$ cat config.mk
export PLATFORM = asap7
export DESIGN_NAME = mul_scheduler
export DESIGN_NICKNAME = d
export VERILOG_FILES = /design/src/rtl/mul_scheduler.sv
export SDC_FILE = /design/constraint.sdc
export NUM_CORES = 1
export LEC_CHECK = 0
export BUFFER_PORTS_ARGS = -buffer_cell BUFx2_ASAP7_75t_R
export CORE_MARGIN = 1
export CORE_UTILIZATION = 60
export CORNER = BC
export DETAILED_ROUTE_END_ITERATION = 6
export MAX_ROUTING_LAYER = M5
export PLACE_DENSITY = 0.88
export SETUP_SLACK_MARGIN = 2.0
export SYNTH_ARGS = -nofsm -noshare
export SYNTH_HDL_FRONTEND = slang
export SYNTH_SLANG_ARGS = --single-unit
$ cat constraint.sdc
# times in ps, capacitances in fF
create_clock -name clk -period 985 [get_ports clk]
set_clock_uncertainty 20 [all_clocks]
set_input_delay 197 -clock clk [delete_from_list [all_inputs] [get_ports clk]]
set_output_delay 197 -clock clk [all_outputs]
set_load 5 [all_outputs]
$ cat src/rtl/mul_scheduler.sv
// Round-robin scheduler sharing one multiplier among REQ requesters.
// One operation in flight; registered response with backpressure.
module mul_scheduler #(
    parameter  int BUS = 4,
    parameter  int REQ = 4,
    localparam int IDW = $clog2(REQ)
) (
    input  logic                 clk,
    input  logic                 rst_n,
    input  logic [REQ-1:0]       req_valid_i,
    input  logic [REQ*BUS-1:0]   req_a_i,
    input  logic [REQ*BUS-1:0]   req_b_i,
    output logic [REQ-1:0]       req_ready_o,
    output logic                 rsp_valid_o,
    input  logic                 rsp_ready_i,
    output logic [IDW-1:0]       rsp_id_o,
    output logic [BUS-1:0]       rsp_result_o,
    output logic                 rsp_overflow_o,
    output logic                 rsp_zero_o,
    output logic                 rsp_negative_o,
    output logic                 rsp_carry_out_o
);

    localparam int SW = IDW + 1;

    typedef enum logic [1:0] {
        IDLE,
        EXEC,
        DONE
    } state_e;

    state_e           state_q, state_d;
    logic [IDW-1:0]   ptr_q, ptr_d;
    logic [BUS-1:0]   a_q, a_d;
    logic [BUS-1:0]   b_q, b_d;
    logic [IDW-1:0]   id_q, id_d;
    logic             rvalid_q, rvalid_d;
    logic [IDW-1:0]   rid_q, rid_d;
    logic [BUS-1:0]   res_q, res_d;
    logic             ovf_q, ovf_d;
    logic             zero_q, zero_d;
    logic             neg_q, neg_d;
    logic             cy_q, cy_d;

    logic             found;
    logic [IDW-1:0]   win;
    logic [SW-1:0]    s;
    logic             can_accept;
    logic             grant;
    logic [BUS-1:0]   op_a;
    logic [BUS-1:0]   op_b;
    logic [2*BUS-1:0] prod;

    // Search ptr, ptr+1, ... wrapping modulo REQ; first valid wins.
    always_comb begin
        found = 1'b0;
        win   = '0;
        s     = '0;
        for (int i = 0; i < REQ; i++) begin
            s = {1'b0, ptr_q} + SW'(i);
            if (s >= SW'(REQ)) begin
                s = s - SW'(REQ);
            end
            if (!found && req_valid_i[s[IDW-1:0]]) begin
                found = 1'b1;
                win   = s[IDW-1:0];
            end
        end
    end

    assign can_accept = (state_q == IDLE) ||
                        ((state_q == DONE) && rsp_ready_i);
    // Gated by rst_n so no grant escapes while reset is held.
    assign grant       = can_accept && found && rst_n;
    assign req_ready_o = grant ? (REQ'(1) << win) : '0;

    assign op_a = req_a_i[int'(win)*BUS +: BUS];
    assign op_b = req_b_i[int'(win)*BUS +: BUS];
    assign prod = {{BUS{1'b0}}, a_q} * {{BUS{1'b0}}, b_q};

    always_comb begin
        state_d  = state_q;
        ptr_d    = ptr_q;
        a_d      = a_q;
        b_d      = b_q;
        id_d     = id_q;
        rvalid_d = rvalid_q;
        rid_d    = rid_q;
        res_d    = res_q;
        ovf_d    = ovf_q;
        zero_d   = zero_q;
        neg_d    = neg_q;
        cy_d     = cy_q;
        if (grant) begin
            a_d   = op_a;
            b_d   = op_b;
            id_d  = win;
            ptr_d = (win == IDW'(REQ-1)) ? '0 : win + 1'b1;
        end
        unique case (state_q)
            IDLE: begin
                if (grant) begin
                    state_d = EXEC;
                end
            end
            EXEC: begin
                state_d  = DONE;
                rvalid_d = 1'b1;
                rid_d    = id_q;
                res_d    = prod[BUS-1:0];
                ovf_d    = (a_q != '0) && (prod[2*BUS-1:BUS] != '0);
                zero_d   = (a_q == '0) || (b_q == '0);
                neg_d    = prod[BUS-1];
                cy_d     = prod[BUS];
            end
            DONE: begin
                if (rsp_ready_i) begin
                    rvalid_d = 1'b0;
                    state_d  = grant ? EXEC : IDLE;
                end
            end
            default: state_d = IDLE;
        endcase
    end

    always_ff @(posedge clk or negedge rst_n) begin
        if (!rst_n) begin
            state_q  <= IDLE;
            ptr_q    <= '0;
            a_q      <= '0;
            b_q      <= '0;
            id_q     <= '0;
            rvalid_q <= 1'b0;
            rid_q    <= '0;
            res_q    <= '0;
            ovf_q    <= 1'b0;
            zero_q   <= 1'b0;
            neg_q    <= 1'b0;
            cy_q     <= 1'b0;
        end else begin
            state_q  <= state_d;
            ptr_q    <= ptr_d;
            a_q      <= a_d;
            b_q      <= b_d;
            id_q     <= id_d;
            rvalid_q <= rvalid_d;
            rid_q    <= rid_d;
            res_q    <= res_d;
            ovf_q    <= ovf_d;
            zero_q   <= zero_d;
            neg_q    <= neg_d;
            cy_q     <= cy_d;
        end
    end

    assign rsp_valid_o     = rvalid_q;
    assign rsp_id_o        = rid_q;
    assign rsp_result_o    = res_q;
    assign rsp_overflow_o  = ovf_q;
    assign rsp_zero_o      = zero_q;
    assign rsp_negative_o  = neg_q;
    assign rsp_carry_out_o = cy_q;

endmodule

# Word-level counts from Yosys, hierarchy flattened
# Index checks and enable logic that the tools add are counted.
[totals] regBits=25 input_bits=39 out_inout_bits=15
[op_classes] n_addsub=8 multipliers=1 magnitude_cmp=8 eq_ne=5 shift=3 n_mux=28 reduce_logical=20
[op_table] operator="variable part select 16 x 5 -> 4 bit" n=2
[op_table] operator="two-way mux 2 bit" n=11
[op_table] operator="less-than comparator 2 x 3 -> 1 bit, second input constant" n=4
[op_table] operator="two-way mux 1 bit" n=10
[op_table] operator="greater-or-equal comparator 3 bit, second input constant" n=3
[op_table] operator="binary-select mux 1 bit (select 2 bit)" n=4
[op_table] operator="logical NOT 4 bit" n=2
[op_table] operator="multiplier 4 x 4 -> 8 bit" n=1
[op_table] operator="nonzero test 4 bit" n=2
[op_table] operator="subtractor 2 x 1 -> 2 bit, second input constant" n=4
[op_table] operator="logical AND 1 bit" n=7
[op_table] operator="adder 2 x 2 -> 3 bit, second input constant" n=2
[op_table] operator="case mux 2 bit (3 select lines)" n=1
[op_table] operator="== test 2 bit, second input constant" n=2
[op_table] operator="two-way mux 4 bit" n=1
[op_table] operator="inequality test 2 bit, second input constant" n=2
[op_table] operator="AND reduction 2 bit" n=2
[op_table] operator="left shift 1 x 2 -> 4 bit, first input constant" n=1
[op_table] operator="adder 2 x 1 -> 3 bit, second input constant" n=1
[op_table] operator="greater-or-equal comparator 2 x 3 -> 1 bit, second input constant" n=1
[op_table] operator="logical NOT 1 bit" n=3
[op_table] operator="adder 2 x 1 -> 2 bit, second input constant" n=1
[op_table] operator="== test 2 x 1 -> 1 bit, second input constant" n=1
[op_table] operator="logical NOT 2 bit" n=1
[op_table] operator="other kinds (3)" n=4

# Longest topological paths before layout
# Gate-level depths: netlist of the first run.
[depth] word_depth=19 ltp_mapped=11

# Least setup slack after synthesis of the first run
# No wires, ideal clock.
[synth_path] kind="input -> output" startpoint="input port req_valid_i[3]" endpoint="output port req_ready_o[0]" arrival_ps=316.5 required_time_ps=768.0 setup_slack_ps=451.5 stages=5 cell_sequence="INVx2 -> AOI221x1 -> OAI21x1 -> BUFx2 -> AND3x1"
[synth_between] elab_chain_len=15 word_cells_on_any_way=26
[synth_rtl] item="start: declaration" line_no="10" text="input logic [REQ-1:0] req_valid_i,"
[synth_rtl] item="binary-select mux 1 bit (select 2 bit)" line_no="64" text="if (!found && req_valid_i[s[IDW-1:0]]) begin"
[synth_rtl] item="two-way mux 1 bit (not written as such)" line_no="64"
[synth_rtl] item="two-way mux 1 bit" line_no="64"
[synth_rtl] item="logical NOT 1 bit" line_no="64"
[synth_rtl] item="logical AND 1 bit" line_no="64"
[synth_rtl] item="two-way mux 1 bit" line_no="64"
[synth_rtl] item="logical NOT 1 bit" line_no="64"
[synth_rtl] item="logical AND 1 bit" line_no="64"
[synth_rtl] item="two-way mux 1 bit" line_no="64"
[synth_rtl] item="logical NOT 1 bit" line_no="64"
[synth_rtl] item="logical AND 1 bit" line_no="64"
[synth_rtl] item="two-way mux 1 bit" line_no="64"
[synth_rtl] item="logical AND 1 bit (2 in series)" line_no="74" text="assign grant = can_accept && found && rst_n;"
[synth_rtl] item="two-way mux 4 bit (*)" line_no="75" text="assign req_ready_o = grant ? (REQ'(1) << win) : '0;"
[synth_rtl] item="end: declaration" line_no="13" text="output logic [REQ-1:0] req_ready_o,"
# Every way passes the cells marked *; elsewhere a longest branch is shown, timed or not. The select of a mux whose other input is x is not followed.

# Final worst setup path of the first run
[layout_path] startpoint="input port rst_n" endpoint="output port req_ready_o[1]"
[layout_between] elab_chain_len=2
[layout_rtl] item="start: declaration" line_no="9" text="input logic rst_n,"
[layout_rtl] item="logical AND 1 bit" line_no="74"
[layout_rtl] item="two-way mux 4 bit" line_no="75"
# Every way passes these cells.

==> out/results.txt, run 1 <==
status = complete, no violations
IO Pins = 54
H-tree depth = 1
Initial Utilization = 62.3%
clock sink count = 24
Chip Width = 9.23 um
Seq/Total Area, Yosys = 29.0%
RSZ-0062 raised after global routing = false
number of buffers added on ports = 53
Final Critical Period = 653 ps
WP data required = 768 ps
Finished Layout Cells = 352
ant diodes = 0
Leak = 18.9 nW
crit path launch type = primary input
Max Cap Violations = 0
commonest non-fill, non-tap cell in the layout = BUFx2
setup bufs post-CTS = 0
TNS Setup = 0 ps
core area = 50.4 um2
Final setup viols = 0
Net count, final = 343
gpl congestion = 0.587
Crit path arrival time = 436 ps
Routed Wire Length = 593 um
Max FO, Critical Path = 25
worst hold path type = flop to flop
DRC violations left = 0
Tcrit/Tclk final = 66.3%
share of cells above drive strength 1 = 40.7%
area delta synth->final = 16.2%
post_cts resized = 0
Yosys reg bits = 24
GRT overflow = 0
CTS tree = done
largest net degree at the start of global routing = 26
number of global-route vias before repair = 2239
first-pass GRT wire length = 998 um
vias per std cell = 6.81
WS Path Type = primary input to output port
synthesized cell area = 31.4 um2
Initial DRT Pass Iterations = 3
Slew @ Worst Pin = 113 ps
Hold Buf Count CTS = 0
max incr delay on CP = 48 ps
Synth Instances = 238
CTS root buf = BUFx2
TritonCTS Buffers = 3
Fin. Hold Viols = 0
Critical Path, Cell by Cell = BUFx2 -> OA211x2 -> NAND2x1 -> INVx3 -> OA211x2 -> AND2x2 -> BUFx2
# rows = 26
Power Density = 7770 nW/um2
post-synthesis cell type count = 38
slowest CP cell = OA211x2
full die area = 85.2 um2
commonest cells after routing, fill and taps aside = 56 x BUFx2, 29 x INVx1, 24 x DFFASRHQNx1, 24 x TIEHIx1, 17 x OR3x1
post-route ant nets = 0
GRT Util Overall = 11.4%
Worst setup EP type = output port
max frequency = 1530 MHz
via count = 2396
mean post-synth cell area = 0.132 um2
die height = 9.23 um
Max Root-Sink Buffers = 2
CTS clk-pin slew, worst paths = 33 ps
worst-skew pair later-pin latency = 38 ps
relative slew slack = 64.8%
yosys warns = 1
Cells after DPL = 348
worst vdd ir = 1450 uV
DR WL/cell = 1.68 um
HPWL Detailed = 487 um
drt initial violations = 39
fin. max-slew vios = 0
==> metal layers <==
layer	vias up	global-route usage (%)	wire length (um)
M7	-	-	0
M6	0	-	0
M5	0	2.19	17
M4	18	2.57	46
M3	122	19.1	312
M2	1296	18.5	216
M1	960	-	-
==> through the flow <==
stage | cell area, um2 | setup WS [ps] | util [%] | power, mW | hold WS (ps)
after floorplan | 32.4 | 452 | - | 0.253 | 16.9
after global placement | 36.2 | 338 | 71.7 | 0.266 | 18.1
after detailed placement | 36.2 | 334 | 71.7 | 0.268 | 18.7
after CTS | 36.5 | 334 | 72.3 | 0.284 | 19.4
after global routing | 36.5 | 322 | 72.3 | 0.293 | 20.6
final | 36.5 | 332 | 72.3 | 0.283 | 19.3
==> cell usage after synthesis <==
| library cell | instances | area share (%) |
|---|---|---|
| INVx1 | 29 | 4.0 |
| DFFASRHQNx1 | 24 | 29 |
| OR3x1 | 17 | 4.7 |
| OA211x2 | 16 | 5.9 |
| AND4x1 | 15 | 4.9 |
| AO21x1 | 14 | 3.9 |
| BUFx2 | 14 | 3.3 |
| NOR2x1 | 11 | 3.1 |
| OA21x2 | 9 | 2.9 |
| AND2x2 | 7 | 2.0 |
| NAND2x1 | 7 | 2.0 |
| AND3x1 | 6 | 1.7 |
| AO32x1 | 6 | 2.2 |
| OA31x2 | 6 | 4.2 |
| OR4x1 | 6 | 2.0 |
| OR2x2 | 5 | 1.4 |
| XNOR2x2 | 5 | 2.6 |
| BUFx6f | 4 | 1.9 |
| XOR2x2 | 4 | 2.0 |
| AO211x2 | 3 | 2.2 |
| AOI21x1 | 3 | 1.1 |
| AOI221x1 | 3 | 2.0 |
| FAx1 | 3 | 2.0 |
| NAND3x1 | 3 | 1.5 |
| AO221x1 | 2 | 0.93 |
| AO222x2 | 2 | 1.1 |
| AOI22x1 | 2 | 0.93 |
| OAI21x1 | 2 | 0.74 |
| AND2x4 | 1 | 0.46 |
| AND3x2 | 1 | 0.33 |
| AO31x2 | 1 | 0.74 |
| INVx2 | 1 | 0.19 |
| INVx3 | 1 | 0.23 |
| MAJx2 | 1 | 0.42 |
| OA222x2 | 1 | 0.56 |
| OA22x2 | 1 | 0.46 |
| OAI22x1 | 1 | 0.46 |
| TIEHIx1 | 1 | 0.14 |
==> flip-flops by register name, summed over array words and instances (netlist names), 2 cells and up <==
signal / count
ptr_q: 2
a_q: 4
rsp_id_o: 2
b_q: 4
id_q: 2
state_q: 2
rsp_result_o: 4
==> power by group <==
group	internal, mW	switching, mW	total [mW]
sequential	0.0595	0.0297	0.0892
clock	0.00478	0.0117	0.0165
combinational	0.0880	0.0897	0.178
total	0.152	0.131	0.283
==> path summary, 6_finish.rpt <==
| path | from | to | slack (ps) | cells past startpoint |
|---|---|---|---|---|
| max in group asynchronous | rst_n | b_q[2]$_DFFE_PN0P_ | 778 | 1 |
| worst max-delay path | rst_n | req_ready_o[1] | 332 | 7 |
| min in group asynchronous | rst_n | rsp_overflow_o$_DFFE_PN0P_ | 144 | 1 |
| worst min-delay path | rsp_result_o[0]$_DFFE_PN0P_ | rsp_result_o[0]$_DFFE_PN0P_ | 19 | 1 |
| worst max register to register | a_q[2]$_DFFE_PN0P_ | rsp_overflow_o$_DFFE_PN0P_ | 621 | 10 |
| worst min register to register | rsp_result_o[0]$_DFFE_PN0P_ | rsp_result_o[0]$_DFFE_PN0P_ | 19 | 1 |
==> worst max-delay path: cells and delay by family <==
family	cells	cell delay [ps]
AOI/OAI and AO/OA	2	93
and+or+nand+nor	2	55
buffers and inverters	3	79
==> area by class of cell <==
class / instances / area, um2
repair buffers: 53 / 3.86
flip-flops and latches: 24 / 9.10
multi-input cells: 164 / 19.2
clock buffers: 3 / 0.219
inverters: 31 / 1.40
fillers: 306 / 14.0
clock inverters: 1 / 0.0729
tie cells: 24 / 1.05
well taps: 52 / 1.52
==> kinds of logic after synthesis <==
kind of cell / Yosys count / share of synthesized area [%]
other cells: 1 / 0.139
compound gates: 72 / 30.4
fa+ha+maj: 4 / 2.37
simple gates: 79 / 23.9
xor+xnor: 9 / 4.60
flops: 24 / 29.0
buf+inv: 49 / 9.57
No activity file was read; power rests on OpenSTA's default activity.
==> run 2, diff against run 1 <==
--- a/config.mk
+++ b/config.mk
@@ -7,11 +7,11 @@
 export LEC_CHECK = 0
 export BUFFER_PORTS_ARGS = -buffer_cell BUFx2_ASAP7_75t_R
 export CORE_MARGIN = 1
-export CORE_UTILIZATION = 60
+export CORE_UTILIZATION = 50
 export CORNER = BC
 export DETAILED_ROUTE_END_ITERATION = 6
 export MAX_ROUTING_LAYER = M5
-export PLACE_DENSITY = 0.88
+export PLACE_DENSITY = 0.78
 export SETUP_SLACK_MARGIN = 2.0
 export SYNTH_ARGS = -nofsm -noshare
 export SYNTH_HDL_FRONTEND = slang
==> constraint.sdc (replaced) <==
# times in ps, capacitances in fF
create_clock -name clk -period 540 [get_ports clk]
set_clock_uncertainty 20 [all_clocks]
set_input_delay 108 -clock clk [delete_from_list [all_inputs] [get_ports clk]]
set_output_delay 108 -clock clk [all_outputs]
set_load 5 [all_outputs]
==> run 2 against run 1 <==
Final cell count rose by 2.0%. Non-clock buffer count is 1 higher. Hold slack got worse by 0.098 ps. Highest routed layer unchanged. Sequential power is 83% higher. First-iteration DRC count decreased by 46%. Utilization decreased by 13 points.
==> out/results.txt, run 2 (same netlist as run 1, synthesis figures left out) <==
Chip Width = 9.92 um (+7.5%)
number of buffers added on ports = 53 (unchanged)
status = complete, no violations
Tcrit/Tclk final = 80.8%
Worst setup EP type = output port
CTS root buf = BUFx2
commonest cells after routing, fill and taps aside = 56 x BUFx2, 29 x INVx1, 24 x DFFASRHQNx1, 24 x TIEHIx1, 17 x OR3x1
r2r startpoint = a_q[2]$_DFFE_PN0P_
Final setup viols = 0 (unchanged)
first-pass GRT wire length = 1.01 mm (+1.4%)
max incr delay on CP = 45 ps (-2 ps)
crit-path most repeated cell = BUFx2
worst hold start = rsp_result_o[0]$_DFFE_PN0P_
Crit path arrival time = 309 ps (-128 ps)
IO Pins = 54 (unchanged)
commonest non-fill, non-tap cell in the layout = BUFx2
full die area = 98.5 um2 (+16%)
M4 WL = 48 um (+4.3%)
H-tree depth = 1 (unchanged)
GRT overflow = 0 (unchanged)
setup bufs post-CTS = 0 (unchanged)
Max Root-Sink Buffers = 2 (unchanged)
number of global-route vias before repair = 2306 (+3.0%)
Leak = 19.0 nW (+0.35%)
CTS tree = done
M2 WL = 229 um (+6.0%)
TritonCTS Buffers = 3 (unchanged)
Routed Wire Length = 600 um (+1.2%)
crit path launch = req_valid_i[0]
vias per std cell = 6.62 (-2.7%)
drt initial violations = 21 (-46%)
clock sink count = 24 (unchanged)
fin. max-slew vios = 0 (unchanged)
Critical Path, Cell by Cell = BUFx2 -> OR4x1 -> NAND2x1 -> INVx3 -> OA211x2 -> AND2x2 -> BUFx2
slowest CP cell = OA211x2
DR WL/cell = 1.67 um (-0.79%)
DRC violations left = 0 (unchanged)
die height = 9.92 um (+7.5%)
Final Critical Period = 437 ps
share of cells above drive strength 1 = 40.9% (+0.20 points)
worst vdd ir = 2950 uV (+100%)
Power Density = 14100 nW/um2 (+81%)
post-route ant nets = 0 (unchanged)
Cells after DPL = 355 (+2.0%)
gpl congestion = 0.602 (+2.4%)
Initial Utilization = 50.9% (-11 points)
Finished Layout Cells = 359 (+2.0%)
Power Total = 0.516 mW (+82%)
Initial DRT Pass Iterations = 4 (+1)
via count = 2378 (-0.75%)
ant diodes = 0 (unchanged)
max frequency = 2290 MHz
WS Path Type = primary input to output port
Worst Hold Slack = 19.2 ps (-0.0985 ps)
routed length on M3 = 306 um (-1.9%)
worst hold path type = flop to flop
GRT Util Overall = 10.1% (-1.3 points)
HPWL Detailed = 499 um (+2.3%)
post_cts resized = 0 (unchanged)
Fin. Hold Viols = 0 (unchanged)
TNS Setup = 0 ps (unchanged)
worst-skew pair later-pin latency = 38 ps (about the same)
Net count, final = 344 (+0.29%)
relative slew slack = 64.4% (-0.32 points)
area delta synth->final = 17.0%
crit path launch type = primary input
CTS clk-pin slew, worst paths = 32 ps (about the same)
largest net degree at the start of global routing = 25 (-3.8%)
Max FO, Critical Path = 18 (-28%)
core area = 61.7 um2 (+22%)
Max Cap Violations = 0 (unchanged)
RSZ-0062 raised after global routing = false
Slew @ Worst Pin = 114 ps (+1.03 ps)
Final Util = 59.5% (-13 points)
Hold Buf Count CTS = 0 (unchanged)
# rows = 29 (+12%)
WP data required = 412 ps (-356 ps)
## run 2: cell count changes in the layout (fill, tap and decap cells not counted)
cell	previous run	this run
BUFx3	0	1
## run 2: cell type report
cell class / instances / area (um2)
timing repair buffer: 54 / 3.95
sequential: 24 / 9.10
multi-input combinational: 164 / 19.2
tie: 24 / 1.05
inverter: 31 / 1.40
clock inverter: 1 / 0.0729
tap: 58 / 1.69
clock buffer: 3 / 0.219
fill: 346 / 25.0
## run 2: power by group
part           internal [mW]  switching [mW]
logic                  0.161           0.163
clock network        0.00870          0.0211
registers              0.109          0.0544
total                  0.278           0.239
## run 2: worst paths after layout
check                                         endpoint  slack, ps  cells past startpoint
setup / recovery                        req_ready_o[3]        103                      7
hold / removal             rsp_result_o[0]$_DFFE_PN0P_         19                      1
setup reg to reg            rsp_overflow_o$_DFFE_PN0P_        175                     10
hold reg to reg            rsp_result_o[0]$_DFFE_PN0P_         19                      1
max in group asynchronous           b_q[2]$_DFFE_PN0P_        420                      2
min in group asynchronous      rsp_valid_o$_DFFE_PN0P_         62                      2
## run 2: critical path: cells and delay by family
family                 cells  cell delay [ps]
AND/OR/NAND/NOR            3               85
buffers and inverters      3               63
AO/OA/AOI/OAI              1               45
## run 2: stage by stage
stage / instance area, um2 / setup slack (ps)
global route: 36.7 / 97.7
detailed placement: 36.4 / 107
finish: 36.7 / 103
floorplan: 32.4 / 185
CTS: 36.7 / 107
global placement: 36.4 / 110
## run 2: routing by layer
metal  vias to the layer above  GRT usage, %  part of all wire [%]
M7                           -             -                     0
M3                         131          16.5                    51
M2                        1269          17.0                    38
M1                         962             -                     -
M5                           0          2.16                   2.7
M6                           0             -                     0
M4                          16          1.70                   8.0
==> run 3, diff against run 2 <==
--- a/config.mk
+++ b/config.mk
@@ -7,11 +7,11 @@
 export LEC_CHECK = 0
 export BUFFER_PORTS_ARGS = -buffer_cell BUFx2_ASAP7_75t_R
 export CORE_MARGIN = 1
-export CORE_UTILIZATION = 50
+export CORE_UTILIZATION = 56
 export CORNER = BC
 export DETAILED_ROUTE_END_ITERATION = 6
 export MAX_ROUTING_LAYER = M5
-export PLACE_DENSITY = 0.78
+export PLACE_DENSITY = 0.83
 export SETUP_SLACK_MARGIN = 2.0
 export SYNTH_ARGS = -nofsm -noshare
 export SYNTH_HDL_FRONTEND = slang
==> constraint.sdc (replaced) <==
# times in ps, capacitances in fF
create_clock -name clk -period 421 [get_ports clk]
set_clock_uncertainty 20 [all_clocks]
set_input_delay 84.2 -clock clk [delete_from_list [all_inputs] [get_ports clk]]
set_output_delay 84.2 -clock clk [all_outputs]
set_load 5 [all_outputs]
==> run 3 against run 2 <==
Non-clock buffer count rose by 4. Routed wire length decreased by 1.2%. Worst setup slack got worse by 42 ps. Global-route usage up 0.91 points. Utilization up 8.7 points. Register-to-register slack worse by 100 ps. Via count increased by 1.1%. Clock-buffer cell count increased by 1. Sequential share of layout area down 0.22 points.
==> out/results.txt, run 3 (same netlist as run 1, synthesis figures left out) <==
Chip Width = 9.49 um (-4.4%)
Slew @ Worst Pin = 114 ps (+0.478 ps)
largest net degree at the start of global routing = 25 (unchanged)
area delta synth->final = 18.1%
r2r setup slk = 70 ps (-105 ps)
gpl congestion = 0.593 (-1.4%)
first-pass GRT wire length = 998 um (-1.4%)
Finished Cell Area = 37.1 um2 (+0.91%)
Critical Path, Cell by Cell = AND3x2 -> AO221x1 -> OR3x1 -> AND2x2 -> BUFx2
worst hold path type = flop to flop
share of cells above drive strength 1 = 41.6% (+0.78 points)
Max Root-Sink Buffers = 2 (unchanged)
routed length on M3 = 305 um (-0.33%)
Power Density = 18300 nW/um2 (+30%)
clock sink count = 24 (unchanged)
full die area = 90.0 um2 (-8.6%)
max incr delay on CP = 65 ps (+20 ps)
fin. max-slew vios = 0 (unchanged)
GRT Util Overall = 11.0% (+0.91 points)
post_cts resized = 0 (unchanged)
# rows = 27 (-6.9%)
Worst Setup EP = req_ready_o[1]
TNS Setup = 0 ps (unchanged)
commonest non-fill, non-tap cell in the layout = BUFx2
core area = 54.3 um2 (-12%)
r2r startpoint = a_q[0]$_DFFE_PN0P_
via count = 2404 (+1.1%)
GRT overflow = 0 (unchanged)
Buf/Inv on CP = 1 (-2)
worst vdd ir = 3910 uV (+33%)
relative slew slack = 64.3% (-0.15 points)
Routed Wire Length = 593 um (-1.2%)
Final Util = 68.2% (+8.7 points)
commonest cells after routing, fill and taps aside = 56 x BUFx2, 29 x INVx1, 24 x DFFASRHQNx1, 24 x TIEHIx1, 17 x OR3x1
vias per std cell = 6.70 (+1.1%)
CTS clk-pin slew, worst paths = 30 ps (-3 ps)
CTS root buf = BUFx2
ant diodes = 0 (unchanged)
RSZ-0062 raised after global routing = false
crit path launch type = flop
post-route ant nets = 0 (unchanged)
HPWL Detailed = 492 um (-1.4%)
CTS tree = done
Tcrit/Tclk final = 85.4%
Final setup viols = 0 (unchanged)
max frequency = 2780 MHz
drt initial violations = 64 (+200%)
Hold Buf Count CTS = 0 (unchanged)
slowest CP cell = DFFASRHQNx1
Final Critical Period = 360 ps
number of global-route vias before repair = 2294 (-0.52%)
Initial DRT Pass Iterations = 4 (unchanged)
WP data required = 317 ps (-95 ps)
Reg2Reg Depth = 10 (unchanged)
stages on the worst setup path = 5 (-2)
TritonCTS Buffers = 3 (unchanged)
status = complete, no violations
Max Cap Violations = 0 (unchanged)
WS Path Type = flop to output port
setup bufs post-CTS = 0 (unchanged)
Critical R2R Capture = rsp_overflow_o$_DFFE_PN0P_
Net count, final = 348 (+1.2%)
CP top delay family = simple AND/OR/NAND/NOR gates
number of buffers added on ports = 53 (unchanged)
worst-skew pair later-pin latency = 36 ps (about the same)
Crit path arrival time = 255 ps (-53 ps)
DRC violations left = 0 (unchanged)
Max FO, Critical Path = 10 (-8)
M4 WL = 61 um (+27%)
Fin. Hold Viols = 0 (unchanged)
IO Pins = 54 (unchanged)
max layer used = M5
die height = 9.49 um (-4.4%)
DR WL/cell = 1.65 um (-1.2%)
crit path launch = ptr_q[0]$_DFFE_PN0P_
Initial Utilization = 57.8% (+6.9 points)
M2 WL = 212 um (-7.4%)
Placed Instance Area = 36.7 um2 (+0.64%)
Leak = 19.4 nW (+2.3%)
H-tree depth = 1 (unchanged)
Worst setup EP type = output port
-- run 3: worst min path at each step --
stage	startpoint	to	slack, ps	cells after the start
6_report	rsp_result_o[0]$_DFFE_PN0P_	rsp_result_o[0]$_DFFE_PN0P_	19	1
5_1_grt	rsp_result_o[0]$_DFFE_PN0P_	rsp_result_o[0]$_DFFE_PN0P_	20	1
4_1_cts	rsp_result_o[0]$_DFFE_PN0P_	rsp_result_o[0]$_DFFE_PN0P_	19	1
3_5_place_dp	rsp_result_o[0]$_DFFE_PN0P_	rsp_result_o[0]$_DFFE_PN0P_	18	1
3_3_place_gp	rsp_result_o[0]$_DFFE_PN0P_	rsp_result_o[0]$_DFFE_PN0P_	18	1
2_1_floorplan	rsp_result_o[0]$_DFFE_PN0P_	rsp_result_o[0]$_DFFE_PN0P_	17	1
-- run 3: worst reg2reg max path, delay by kind of cell (launching register included) --
family	cells	stage delay, ps
xor gates and xnor gates	2	48
and+or+nand+nor	3	70
buffers and inverters	1	22
adders and majority gates	2	76
AOI/OAI and AO/OA	2	36
DFF	1	67
-- run 3: per-stage QoR --
step           hold WS [ps]  instances  setup WS, ps  total power, mW
2_1_floorplan          16.9        261          81.2            0.592
3_3_place_gp           17.9        355          71.3            0.628
3_5_place_dp           18.2        355          69.5            0.633
4_1_cts                18.9        359          62.5            0.678
5_1_grt                20.1        359          52.3            0.702
6_report               19.0        359          61.5            0.677
-- run 3: cell type report --
cell class / count / area, um2
Timing Repair Buffer: 58 / 4.30
Sequential cell: 24 / 9.10
Inverter: 31 / 1.40
Tap cell: 54 / 1.57
Fill cell: 328 / 17.3
Clock buffer: 4 / 0.394
Tie cell: 24 / 1.05
Multi-Input combinational cell: 164 / 19.2
-- run 3: per-layer routing --
layer | global-route usage [%] | vias up
M5 | 2.06 | 0
M3 | 18.5 | 150
M2 | 17.3 | 1269
M6 | - | 0
M1 | - | 970
M7 | - | -
M4 | 2.89 | 15
-- run 3: where the power goes --
| group | internal (mW) | total, mW | switching [mW] |
|---|---|---|---|
| combinational | 0.212 | 0.441 | 0.229 |
| sequential | 0.139 | 0.190 | 0.0513 |
| clock | 0.0205 | 0.0464 | 0.0260 |
